==> src/rtl/uart_tx_arb.sv <==
// rtl/uart_tx_arb.sv - round-robin arbiter feeding bytes from four requesters to a UART transmitter
//
// Ports:
//   clock_125   : single clock for all logic
//   rst_125     : asynchronous active-high reset
//   uart_cr     : UART control word, bit 1 = TE (transmit enable)
//   req_valid   : per-requester byte valid
//   req_data    : per-requester byte, requester i on [8i+7:8i]
//   req_ready   : per-requester accept strobe (combinational, IDLE only)
//   pi_data     : byte handed to the transmitter
//   pi_flag     : one-cycle start strobe to the transmitter
//   txend       : transmitter frame-complete pulse
//   busy        : high whenever a frame is in flight
//   grant_id    : requester owning the current or last frame
//   timeout_err : one-cycle pulse when a frame is abandoned
//   frame_cnt   : count of completed frames (wraps)
module uart_tx_arb #(
  parameter int NUM_REQ     = 4,
  parameter int TIMEOUT_CYC = 200000
) (
  input  logic                 clock_125,
  input  logic                 rst_125,
  input  logic [11:0]          uart_cr,
  input  logic [NUM_REQ-1:0]   req_valid,
  input  logic [8*NUM_REQ-1:0] req_data,
  output logic [NUM_REQ-1:0]   req_ready,
  output logic [7:0]           pi_data,
  output logic                 pi_flag,
  input  logic                 txend,
  output logic                 busy,
  output logic [1:0]           grant_id,
  output logic                 timeout_err,
  output logic [15:0]          frame_cnt
);

  typedef enum logic [1:0] {
    S_IDLE     = 2'd0,
    S_LAUNCH   = 2'd1,
    S_WAIT_END = 2'd2
  } state_t;

  state_t      state, state_nx;
  logic [1:0]  ptr;
  logic [31:0] tmo_cnt;
  logic [1:0]  cand;
  logic [1:0]  win_idx;
  logic        win_found;
  logic        accept;
  logic        frame_done;
  logic        frame_tmo;

  // Only TE is consumed from the control word.
  logic        unused_cr;
  assign unused_cr = ^{uart_cr[11:2], uart_cr[0]};

  // Round-robin search starting at ptr; the 2-bit index wraps modulo 4 on its own.
  always_comb begin
    win_found = 1'b0;
    win_idx   = ptr;
    cand      = ptr;
    for (int k = 0; k < NUM_REQ; k++) begin
      cand = ptr + k[1:0];
      if (!win_found && req_valid[cand]) begin
        win_found = 1'b1;
        win_idx   = cand;
      end
    end
  end

  // rst_125 is folded in so req_ready stays low while reset is held,
  // even though the state register already reads IDLE.
  assign accept    = (state == S_IDLE) && uart_cr[1] && win_found && !rst_125;
  assign req_ready = accept ? (NUM_REQ'(1) << win_idx) : '0;
  assign busy      = (state != S_IDLE);

  always_comb begin
    state_nx   = state;
    frame_done = 1'b0;
    frame_tmo  = 1'b0;
    case (state)
      S_IDLE: begin
        if (accept) state_nx = S_LAUNCH;
      end
      S_LAUNCH: begin
        state_nx = S_WAIT_END;
      end
      S_WAIT_END: begin
        // txend has priority over a coincident timeout.
        if (txend) begin
          frame_done = 1'b1;
          state_nx   = S_IDLE;
        end else if (tmo_cnt == 32'(TIMEOUT_CYC - 1)) begin
          frame_tmo = 1'b1;
          state_nx  = S_IDLE;
        end
      end
      default: state_nx = S_IDLE;
    endcase
  end

  always_ff @(posedge clock_125 or posedge rst_125) begin
    if (rst_125) begin
      state       <= S_IDLE;
      ptr         <= 2'd0;
      grant_id    <= 2'd0;
      pi_flag     <= 1'b0;
      pi_data     <= 8'h00;
      tmo_cnt     <= 32'd0;
      frame_cnt   <= 16'd0;
      timeout_err <= 1'b0;
    end else begin
      state       <= state_nx;
      pi_flag     <= (state_nx == S_LAUNCH);
      timeout_err <= frame_tmo;
      if (accept) begin
        pi_data  <= req_data[{win_idx, 3'b000} +: 8];
        grant_id <= win_idx;
        ptr      <= win_idx + 2'd1;
      end
      if (state == S_LAUNCH) begin
        tmo_cnt <= 32'd0;
      end else if (state == S_WAIT_END) begin
        tmo_cnt <= tmo_cnt + 32'd1;
      end
      if (frame_done) begin
        frame_cnt <= frame_cnt + 16'd1;
      end
    end
  end

endmodule

==> config.mk <==
export PLATFORM = asap7
export DESIGN_NAME = uart_tx_arb
export DESIGN_NICKNAME = d
export VERILOG_FILES = /design/src/rtl/uart_tx_arb.sv
export SDC_FILE = /design/constraint.sdc
export NUM_CORES = 1
export LEC_CHECK = 0
export BUFFER_PORTS_ARGS = -buffer_cell BUFx2_ASAP7_75t_R
export CAP_MARGIN = 20
export CORE_MARGIN = 2
export CORE_UTILIZATION = 45
export CORNER = BC
export CTS_CLUSTER_SIZE = 16
export DETAILED_ROUTE_END_ITERATION = 16
export GPL_ROUTABILITY_DRIVEN = 0
export PLACE_DENSITY = 0.71
export SLEW_MARGIN = 5
export SYNTH_ARGS = -nofsm -noshare
export SYNTH_HDL_FRONTEND = slang
export SYNTH_SLANG_ARGS = --single-unit
export TNS_END_PERCENT = 5
==> constraint.sdc <==
# times in ps, capacitances in fF
create_clock -name clock_125 -period 300 [get_ports clock_125]
set_input_delay 15 -clock clock_125 [delete_from_list [all_inputs] [get_ports clock_125]]
set_output_delay 15 -clock clock_125 [all_outputs]
set_load 2 [all_outputs]
; ---- Yosys cells after proc, flatten, opt, wreduce, memory -nomap -nowiden
; Index checks and enable logic that the tools add are counted.
[word_totals]
register_bits = 64
out_inout_bits = 33
in_bits = 51
word_cells = 64
[classes]
n_addsub = 6
muxes = 27
n_reduce_logical = 13
n_lt_le_gt_ge = 4
shifts = 2
eq_ne = 4
[ops]
columns = op, count
row1 = 32-bit two-way mux, 2
row2 = 32-bit by 1-bit adder with 32-bit output (second input constant), 1
row3 = 32-bit by 18-bit equality test with 1-bit output (second input constant), 1
row4 = 32-bit by 6-bit indexed part select with 8-bit output, 1
row5 = 16-bit by 1-bit adder with 16-bit output (second input constant), 1
row6 = 1-bit two-way mux, 13
row7 = 2-bit by 3-bit < comparator with 1-bit output (second input constant), 4
row8 = 2-bit two-way mux, 6
row9 = 1-bit binary-select mux with 2-bit select, 4
row10 = 1-bit logical AND, 6
row11 = 2-bit case mux with 3 select lines, 1
row12 = 2-bit by 1-bit adder with 2-bit output (second input constant), 2
row13 = 2-bit adder (second input constant), 2
row14 = 2-bit by 1-bit equality test with 1-bit output (second input constant), 2
row15 = 1-bit zero test, 4
row16 = 4-bit two-way mux, 1
row17 = 2-bit nonzero test, 2
row18 = 1-bit by 2-bit << shifter with 4-bit output (first input constant), 1
row19 = 2-bit equality test (second input constant), 1
row20 = 2-bit zero test, 1

; ---- Logic depth before layout (Yosys ltp)
; Gate-level depths: netlist of the first run.
[depth]
depth_word = 17
mapped_depth = 8

; ---- Least setup slack after synthesis of the first run
; No wires, ideal clock.
[synth_timing]
kind = input-to-output
start = input port rst_125
end = output port req_ready[0]
arrival_ps = 296.4
stages = 7
setup_slack_ps = -11.4
required_ps = 285.0
path_cell_list = INVx1 AND4x1 NAND2x1 BUFx2 INVx1 BUFx2 AND3x1
[synth_between]
elab_chain_cells = 3
[synth_lines]
columns = item, line
row1 = start: declaration, 22  ; input logic rst_125,
row2 = 1-bit zero test (no source line), n/a
row3 = 1-bit logical AND, 72  ; assign accept = (state == S_IDLE) && uart_cr[1] && win_found && !rst_125;
row4 = net accept, 48  ; logic accept;
row5 = 4-bit two-way mux, 73  ; assign req_ready = accept ? (NUM_REQ'(1) << win_idx) : '0;
row6 = end: declaration, 26  ; output logic [NUM_REQ-1:0] req_ready,
; The timed path passes the listed nets, and every way through them passes these cells.

; ---- Worst setup path in the final report of the first run
[layout_timing]
start = register state[1]
end = output port req_ready[2]
[layout_between]
elab_chain_cells = 5
[layout_lines]
columns = item, line
row1 = start: declaration, 42  ; state_t state, state_nx;
row2 = start signal: assignment, 112  ; state <= state_nx;
row3 = 2-bit zero test, 72
row4 = 1-bit logical AND (3 in a row), 72
row5 = 4-bit two-way mux, 73
; Every way passes these cells.

==> flow_summary_export.csv, run 1 <==
group,metric,value,unit
run_status,outcome,"finished, violations left",
run_status,violations,"negative hold slack",
global_route,grt_util_m4,4.27,%
setup_path,worst_setup_path_end_kind,"output port",
synthesis,synth.cell_area,54.7,um2
synthesis,synth_cell_types,31,
sta,setup_tns,0,ps
power_and_ir_drop,p_per_area,14700,nW/um2
floorplan,rows,40,
clock_tree,clock_sinks,63,
setup_path,cp_max_fo,17,
clock_tree,cts_buffers,9,
floorplan,die-area,226,um2
min_path,min_path_type,"in -> async",
sta,finalHoldViolations,1,
synthesis,seq_area_frac_synth,43.7,%
setup_path,r2r_slack,40,ps
sta,skew,3.03,ps
sta,maxSlewViolCount,0,
drt,drtPass1Iterations,3,
setup_path,critPathTopFamily,"buffers and inverters",
synthesis,synthCells,419,
synthesis,synth_seq_cells,63,
clock_tree,root_buffer,"BUFx4",
sta,rsz0062_at_grt,"false",
setup_path,critPathBufInv,3,
synthesis,yosysTopAreaCellShare,43.7,%
power_and_ir_drop,finalPower,978,uW
placement,io_buffers,72,
finish,nets,605,
setup_path,r2r_end,"tmo_cnt[27]$_DFFE_PP0P_",
global_route,grt-ovfl-total,0,
sta,worst_pin_slew,176,ps
setup_path,critical_path_class,"reg -> out",
finish,fin_area,66.4,um2
setup_path,cp.arrival,257,ps
drt,vias_per_cell,6.49,
clock_tree,h-tree-depth,3,
global_route,grt_max_degree,64,
global_route,grt_util_m2,12.0,%
synthesis,async_flop_share,100,%
sta,setup_viol,0,
setup_path,cpPeakStageDelay,62,ps
synthesis,synth.largest_area_cell,"DFFASRHQNx1",
drt,totalWireLength,1.11,mm
clock_tree,path_clk_slew,16,ps
clock_tree,ctsResizeCount,0,
synthesis,syn_area_per_cell,0.131,um2
floorplan,fp.dieH,15.0,um
global_route,grt_busiest_layer,"M2",
global_route,use_m3,10.6,%
global_route,grtUsageTotal,5.85,%
finish,drive_gt1_share,32.9,%
floorplan,fp.coreArea,118,um2
setup_path,cp_cell_sequence,"BUFx3 > AND4x1 > NAND2x1 > INVx1 > AND3x1 > BUFx2",
power_and_ir_drop,max-vdd-ir-drop,7.40,mV
setup_path,slowest_stage,"DFFASRHQNx1",
drt,route.detailed.drc,0,
run,timing.max_cap.violations,0,
placement,place_hpwl,832,um
synthesis,synth_area_leaders,"DFFASRHQNx1 44%, AO21x1 7.5%, INVx1 6.2%",
synthesis,yosysWarnings,1,
clock_tree,cts_tree,"built",
setup_path,cp.required,285,ps
sta,fin_hold_ws,-0.471,ps
floorplan,die_w,15.0,um
setup_path,ff2ff_path_depth,6,
finish,area_growth,21.4,%
floorplan,ios,84,
setup_path,startpoint_type,"flop",
drt,drtIter0Drc,139,
drt,drtAntennaViolNets,0,
synthesis,synthFlopType,"DFFASRHQNx1",
clock_tree,clk_latency,46,ps
finish,n_antenna_cell,0,
global_route,grt_pass1_vias,3790,
setup_path,r2r_start,"tmo_cnt[0]$_DFFE_PP0P_",
drt,via_count,4149,
finish,utilization,56.1,%
sta,min_period_over_period,90.6,%
placement,place_area,64.3,um2
power_and_ir_drop,leakagePower,0.0345,uW
sta,fmax,3680,MHz
floorplan,initial_utilization,46.2,%
clock_tree,clock_path_buffers,2,
sta,layout_min_cycle_time,272,ps
sta,max_slew_margin,45.1,%
drt,routedWlPerCell,1.74,um
global_route,grt_pass1_wl,1.77,mm
==> tightest hold or removal path, stage by stage <==
cell and delay [ps]:
BUFx2 12, INVx2 6, BUFx3 43
==> state kept, by name, summed over array words and instances, names as in the netlist <==
name         count
tmo_cnt         32
frame_cnt       16
pi_data          8
grant_id         2
ptr              2
state            2
timeout_err      1
==> per-layer routing <==
| layer | up-vias | routed length [um] |
|---|---|---|
| M2 | 2238 | 404 |
| M1 | 1625 | - |
| M5 | 0 | 36 |
| M6 | 0 | 0 |
| M4 | 39 | 166 |
| M7 | - | 0 |
| M3 | 247 | 502 |
==> cell usage after synthesis, drive strengths merged (2+ instances only) <==
cell / number
AND2: 22
AND5: 3
OR3: 24
AND3: 18
XNOR2: 15
AOI21: 2
DFFASRHQN: 63
NAND2: 8
OR4: 20
AO32: 4
INV: 78
OR2: 19
OR5: 7
BUF: 19
OAI21: 8
AND4: 6
AO21: 50
OA211: 24
NOR2: 22
==> metrics by stage <==
step	instances	worst slack, ps
6_report	639	28.1
5_1_grt	639	20.4
4_1_cts	639	29.4
3_5_place_dp	622	44.1
3_3_place_gp	622	46.7
2_1_floorplan	481	57.2
==> layout by cell type, fill, tap and decap left out, types with 22 or more instances in the layout <==
master       instances
AO21x1              47
NOR2x1              22
OA211x2             24
AND2x2              22
BUFx2               74
INVx1               77
OR3x1               24
TIEHIx1             63
DFFASRHQNx1         63
==> worst max-delay path by stage <==
| stage | from | endpoint | slack (ps) | cells after the start |
|---|---|---|---|---|
| floorplan | tmo_cnt[0]$_DFFE_PP0P_ | tmo_cnt[27]$_DFFE_PP0P_ | 57 | 6 |
| global placement | tmo_cnt[0]$_DFFE_PP0P_ | tmo_cnt[27]$_DFFE_PP0P_ | 47 | 6 |
| detailed placement | tmo_cnt[0]$_DFFE_PP0P_ | tmo_cnt[27]$_DFFE_PP0P_ | 44 | 6 |
| CTS | state[1]$_DFF_PP0_ | req_ready[2] | 29 | 6 |
| global route | state[1]$_DFF_PP0_ | req_ready[0] | 20 | 6 |
| finish | state[1]$_DFF_PP0_ | req_ready[2] | 28 | 6 |
==> layout make-up <==
type,instances,area (um2)
fillers,621,52.0
multi-input cells,258,25.9
flip-flops and latches,63,23.9
repair buffers,81,6.02
inverters,78,3.43
tie cells,63,2.76
well taps,80,2.33
clock buffers,15,1.98
clock inverters,1,0.0729
==> logic make-up (layout without fill, tap and decap cells) <==
logic type                after synthesis  in the layout  share of synthesized area, %
DFF                                    63             63                          43.7
and+or+nand+nor                       150            150                          25.4
AOI/OAI and AO/OA                      93             93                          17.6
other                                   1             63                        0.0800
xor gates and xnor gates               15             15                          4.40
buffers and inverters                  97            175                          8.88
==> repair_timing <==
action / in CTS / in global routing
hold endpoints to repair: 2 / 0
setup buffers: 0 / 0
hold buffers: 1 / 0
==> where the power goes <==
part	internal (uW)	switching (uW)
sequential	295	42.3
combinational	180	180
clock	166	114
total	641	337
Note: power is estimated with default switching activity, not from simulation.
==> inputs of run 2 (changes only) <==
--- a/config.mk
+++ b/config.mk
@@ -13,7 +13,7 @@
 export CTS_CLUSTER_SIZE = 16
 export DETAILED_ROUTE_END_ITERATION = 16
 export GPL_ROUTABILITY_DRIVEN = 0
-export PLACE_DENSITY = 0.71
+export PLACE_DENSITY = 0.68
 export SLEW_MARGIN = 5
 export SYNTH_ARGS = -nofsm -noshare
 export SYNTH_HDL_FRONTEND = slang
==> constraint.sdc (replaced) <==
# times in ps, capacitances in fF
create_clock -name clock_125 -period 320 [get_ports clock_125]
set_input_delay 16 -clock clock_125 [delete_from_list [all_inputs] [get_ports clock_125]]
set_output_delay 16 -clock clock_125 [all_outputs]
set_load 2 [all_outputs]
==> flow_summary_export.csv, run 2 (synthesis results as in run 1) <==
group,metric,value,unit
run_status,outcome,"finished, final reports clean",
global_route,grtUsageTotal,5.89,%
setup_path,cp.required,362,ps
power_and_ir_drop,p_seq_share,33.4,%
sta,rsz0062_at_grt,"false",
clock_tree,cts_buffers,9,
finish,final_common_cell,"INVx1",
placement,place_area,64.1,um2
finish,fin_cells,637,
global_route,grt-ovfl-total,0,
sta,worst_pin_slew,138,ps
drt,drtPass1Iterations,3,
clock_tree,ctsResizeCount,0,
sta,skew,3.00,ps
power_and_ir_drop,max-vdd-ir-drop,8.75,mV
floorplan,die-area,226,um2
sta,maxSlewViolCount,0,
drt,vias_per_cell,6.46,
global_route,use_m3,11.0,%
sta,min_period_over_period,85.7,%
drt,via_count,4115,
min_path,min_path_type,"in -> reg",
drt,routedWlPerCell,1.76,um
finish,filler_cell_count,652,
global_route,grt_max_degree,64,
placement,place_hpwl,829,um
power_and_ir_drop,leakagePower,0.0344,uW
clock_tree,cts_tree,"built",
drt,route.detailed.drc,0,
clock_tree,ctsHoldBuffers,1,
sta,finalHoldViolations,0,
finish,n_antenna_cell,0,
setup_path,critical_path_class,"reg -> reg",
finish,utilization,56.1,%
finish,regMostFlops,"tmo_cnt",
sta,max_slew_margin,56.8,%
floorplan,initial_utilization,46.2,%
global_route,grt_pass1_vias,3714,
clock_tree,clock_sinks,63,
placement,io_buffers,72,
finish,largest_register_ffs,32,
floorplan,fp.dieH,15.0,um
finish,final_cell_mix,"77 x INVx1, 73 x BUFx2, 63 x DFFASRHQNx1, 63 x TIEHIx1, 47 x AO21x1",
sta,setup_viol,0,
setup_path,cp.arrival,316,ps
floorplan,die_w,15.0,um
global_route,grt_util_m2,12.2,%
finish,area_growth,21.5,%
power_and_ir_drop,p_per_area,14200,nW/um2
clock_tree,clk_latency,46,ps
setup_path,worst_setup_path_end_kind,"flop",
power_and_ir_drop,p_int,631,uW
drt,totalWireLength,1.12,mm
setup_path,cp_max_fo,15,
finish,top_regs,"tmo_cnt (32), frame_cnt (16), pi_data (8)",
sta,fin_hold_ws,5.43,ps
clock_tree,postCtsSetupBuffers,0,
drt,drtAntennaViolNets,0,
finish,fin_area,66.5,um2
power_and_ir_drop,power_frac_comb,35.8,%
floorplan,ios,84,
drt,drtIter0Drc,83,
setup_path,ff2ff_path_depth,6,
finish,drive_gt1_share,32.7,%
sta,setup_tns,0,ps
power_and_ir_drop,clockPowerShare,30.8,%
floorplan,rows,40,
run,timing.max_cap.violations,0,
power_and_ir_drop,p_sw_share,33.3,%
min_path,whs_path_depth,4,
setup_path,cpPeakStageDelay,57,ps
sta,fmax,3650,MHz
clock_tree,h-tree-depth,3,
clock_tree,path_clk_slew,15,ps
clock_tree,root_buffer,"BUFx4",
global_route,grt_busiest_layer,"M2",
floorplan,fp.coreArea,118,um2
global_route,grt_pass1_wl,1.78,mm
power_and_ir_drop,switching_power,314,uW
finish,nets,603,
global_route,grt_util_m4,4.24,%
sta,layout_min_cycle_time,274,ps
placement,place_inst,620,
clock_tree,clock_path_buffers,2,
setup_path,cp_cell_sequence,"OR3x1 > OR4x1 > OR5x2 > OR4x2 > OA211x2 > AO21x2",
setup_path,slowest_stage,"OR5x2",
setup_path,startpoint_type,"flop",
## run 2: cell types whose count changed in the layout (fill, tap and decap cells not counted)
cell    previous run  this run
BUFx12             2         3
BUFx2             74        73
BUFx3              8         6
BUFx8              3         4
INVx3              1         0
## run 2: stage by stage
step,worst slack [ps],power [uW]
after CTS,47.3,951
after global placement,52.2,657
after global routing,37.1,980
after floorplan,6.60,583
after detailed placement,49.8,660
final,45.8,945
## run 2: area by class of cell
type,instances,area (um2),share of cell area (%)
Inverter,78,3.43,5.15
Sequential cell,63,23.9,35.9
Tap cell,80,2.33,3.51
Tie cell,63,2.76,4.15
Timing Repair Buffer,79,5.85,8.80
Multi-Input combinational cell,258,25.9,39.0
Clock buffer,16,2.32,3.49
## run 2: worst max-delay path: cells and delay by family (launching register included)
kind | cells | cell delay, ps
compound gates | 2 | 45
flops | 1 | 57
simple gates | 4 | 166
## run 2: final timing paths
kind	startpoint	slack (ps)	end
min in group asynchronous	rst_125	16	tmo_cnt[5]$_DFFE_PP0P_
max in group asynchronous	rst_125	278	tmo_cnt[0]$_DFFE_PP0P_
max reg2reg	tmo_cnt[0]$_DFFE_PP0P_	46	tmo_cnt[27]$_DFFE_PP0P_
min	txend	5	state[1]$_DFF_PP0_
max	tmo_cnt[0]$_DFFE_PP0P_	46	tmo_cnt[27]$_DFFE_PP0P_
min reg2reg	tmo_cnt[30]$_DFFE_PP0P_	44	tmo_cnt[30]$_DFFE_PP0P_
## run 2: routing by layer
metal | up-vias | wire length [um]
M2 | 2244 | 416
M6 | 0 | 0
M4 | 36 | 155
M7 | - | 0
M1 | 1621 | -
M3 | 214 | 516
M5 | 0 | 31
## run 2: power groups by stage
stage	sequential, uW	combinational, uW	clock (uW)
3_5_place_dp	321	339	0
3_3_place_gp	320	337	0
2_1_floorplan	316	267	0
4_1_cts	315	341	295
5_1_grt	319	357	305
6_report	315	338	291
==> inputs of run 3 (changes only) <==
--- a/config.mk
+++ b/config.mk
@@ -5,6 +5,7 @@
 export SDC_FILE = /design/constraint.sdc
 export NUM_CORES = 1
 export LEC_CHECK = 0
+export ABC_AREA = 1
 export BUFFER_PORTS_ARGS = -buffer_cell BUFx2_ASAP7_75t_R
 export CAP_MARGIN = 20
 export CORE_MARGIN = 2
@@ -13,7 +14,7 @@
 export CTS_CLUSTER_SIZE = 16
 export DETAILED_ROUTE_END_ITERATION = 16
 export GPL_ROUTABILITY_DRIVEN = 0
-export PLACE_DENSITY = 0.68
+export PLACE_DENSITY = 0.67
 export SLEW_MARGIN = 5
 export SYNTH_ARGS = -nofsm -noshare
 export SYNTH_HDL_FRONTEND = slang
==> flow_summary_export.csv, run 3 <==
group,metric,value,unit
sta,finalHoldViolations,0,
sta,skew,2.54,ps
drt,via_count,5045,
finish,largest_register_ffs,32,
run_status,outcome,"finished, final reports clean",
drt,totalWireLength,1.40,mm
power_and_ir_drop,max-vdd-ir-drop,8.19,mV
global_route,grtUsageTotal,6.58,%
floorplan,fp.dieH,16.2,um
synthesis,seq_area_frac_synth,35.7,%
clock_tree,clock_sinks,63,
synthesis,synth_seq_cells,63,
floorplan,initial_utilization,46.5,%
synthesis,synthTopCellsByCount,"88 x INVx1, 63 x DFFASRHQNx1, 60 x NOR2x1",
synthesis,yosysWarnings,1,
clock_tree,h-tree-depth,3,
setup_path,critical_path_class,"reg -> out",
synthesis,async_flop_share,100,%
drt,drtPass1Iterations,4,
finish,seqCellArea,23.9,um2
placement,place_ws,21.5,ps
synthesis,yosysMostFrequentCell,"INVx1",
sta,max_slew_margin,50.8,%
synthesis,synthFlopType,"DFFASRHQNx1",
finish,final_cell_mix,"97 x BUFx2, 87 x INVx1, 63 x DFFASRHQNx1, 63 x TIEHIx1, 60 x NOR2x1",
global_route,grt_pass1_wl,2.29,mm
finish,fin_area,82.1,um2
synthesis,yosysTopAreaCellShare,35.7,%
setup_path,worst_setup_path_end_kind,"output port",
clock_tree,root_buffer,"BUFx4",
setup_path,cp_max_fo,7,
run,timing.max_cap.violations,0,
floorplan,ios,84,
power_and_ir_drop,p_per_area,22500,nW/um2
drt,route.detailed.drc,0,
power_and_ir_drop,finalPower,1850,uW
sta,min_period_over_period,96.0,%
finish,final_common_cell,"BUFx2",
clock_tree,cts_tree,"built",
clock_tree,cts_buffers,9,
min_path,min_path_type,"in -> reg",
clock_tree,clk_latency,46,ps
drt,routedWlPerCell,1.77,um
finish,multi_input_area,37.0,um2
setup_path,cp.required,304,ps
drt,vias_per_cell,6.35,
finish,filler_cell_count,826,
sta,setup_ws,12.9,ps
sta,setup_viol,0,
floorplan,die_w,16.2,um
finish,drive_gt1_share,29.7,%
sta,layout_min_cycle_time,307,ps
synthesis,syn_area_per_cell,0.129,um2
finish,area_growth,22.8,%
finish,nets,752,
synthesis,synth.cell_area,66.8,um2
finish,n_antenna_cell,0,
finish,fin_cells,794,
placement,place_area,76.8,um2
sta,worst_pin_slew,157,ps
setup_path,startpoint_type,"flop",
placement,place_inst,738,
setup_path,cp.arrival,291,ps
clock_tree,clock_path_buffers,2,
global_route,grt_pass1_vias,4697,
synthesis,synth_area_leaders,"DFFASRHQNx1 36%, OAI21x1 10%, NOR2x1 7.9%",
floorplan,rows,44,
synthesis,synth.largest_area_cell,"DFFASRHQNx1",
synthesis,synthCells,518,
floorplan,fp.coreArea,144,um2
global_route,grt_max_degree,64,
drt,drtAntennaViolNets,0,
floorplan,die-area,262,um2
sta,fmax,3260,MHz
finish,top_regs,"tmo_cnt (32), frame_cnt (16), pi_data (8)",
sta,maxSlewViolCount,0,
clock_tree,path_clk_slew,17,ps
placement,io_buffers,72,
global_route,grt-ovfl-total,0,
placement,place_hpwl,1.06,mm
synthesis,synth_cell_types,34,
drt,drtIter0Drc,103,
power_and_ir_drop,leakagePower,0.0425,uW
finish,regMostFlops,"tmo_cnt",
[run 3: power by group]
group	switching [uW]	internal [uW]	total (uW)	leakage, uW
sequential	33.1	280	313	0.00667
clock	114	129	244	0.00151
combinational	777	513	1290	0.0344
[run 3: path summary, 6_finish.rpt]
path	startpoint	endpoint	slack, ps	depth (start not counted)
min	txend	state[1]$_DFF_PP0_	5	5
min reg2reg	frame_cnt[6]$_DFFE_PP0P_	frame_cnt[6]$_DFFE_PP0P_	40	1
max	ptr[0]$_DFFE_PP0P_	req_ready[2]	13	15
min in group asynchronous	rst_125	grant_id[0]$_DFFE_PP0P_	8	3
max in group asynchronous	rst_125	pi_data[1]$_DFFE_PP0P_	272	3
max reg2reg	ptr[0]$_DFFE_PP0P_	pi_data[2]$_DFFE_PP0P_	27	15
[run 3: cell type report]
cell class,instances,share of cell area [%]
multi-input cells,346,45.0
flip-flops and latches,63,29.1
repair buffers,123,11.7
inverters,95,5.42
tie cells,63,3.36
well taps,88,3.13
clock buffers,12,1.90
clock inverters,4,0.373
[run 3: kinds of logic after synthesis]
logic type	after synthesis	share of synthesized area, %
compound gates	106	17.3
simple gates	223	33.9
other cells	1	0.0654
buf+inv	108	8.90
flops	63	35.7
xor+xnor	17	4.08
[run 3: per-stage QoR]
stage	TNS [ps]	hold slack (ps)	utilization, %
floorplan	0	25.1	-
global placement	0	39.2	53.5
detailed placement	0	39.5	53.5
CTS	0	2.22	56.4
global route	-0.424	2.21	57.1
finish	0	4.57	57.1
[run 3: critical path: stages, from the launching register on]
cell         delay (ps)
DFFASRHQNx1          44
BUFx6f               18
BUFx6f               16
NAND2x2              10
INVx2                 9
OAI21x1              10
NAND2x2              17
NOR3x2               17
NAND2x2              18
NOR2x1                9
INVx1                 9
OAI21x1              14
BUFx6f               17
NAND2x1              10
INVx1                 7
BUFx2                16
[run 3: routing by layer]
layer	track usage, %	up-vias	routed length (um)
M2	14.3	2802	548
M4	3.07	35	145
M3	12.9	224	672
M7	0	-	0
M5	1.83	0	37
M1	-	1984	-
M6	0	0	0
[run 3: what timing repair did]
item / CTS / global route
setup buffers: 5 / 10
pin swaps: 0 / 7
endpoints found under the setup margin: 4 / 4
endpoints found under the hold margin: 11 / 0
resized for setup: 2 / 5
hold buffers: 25 / 0
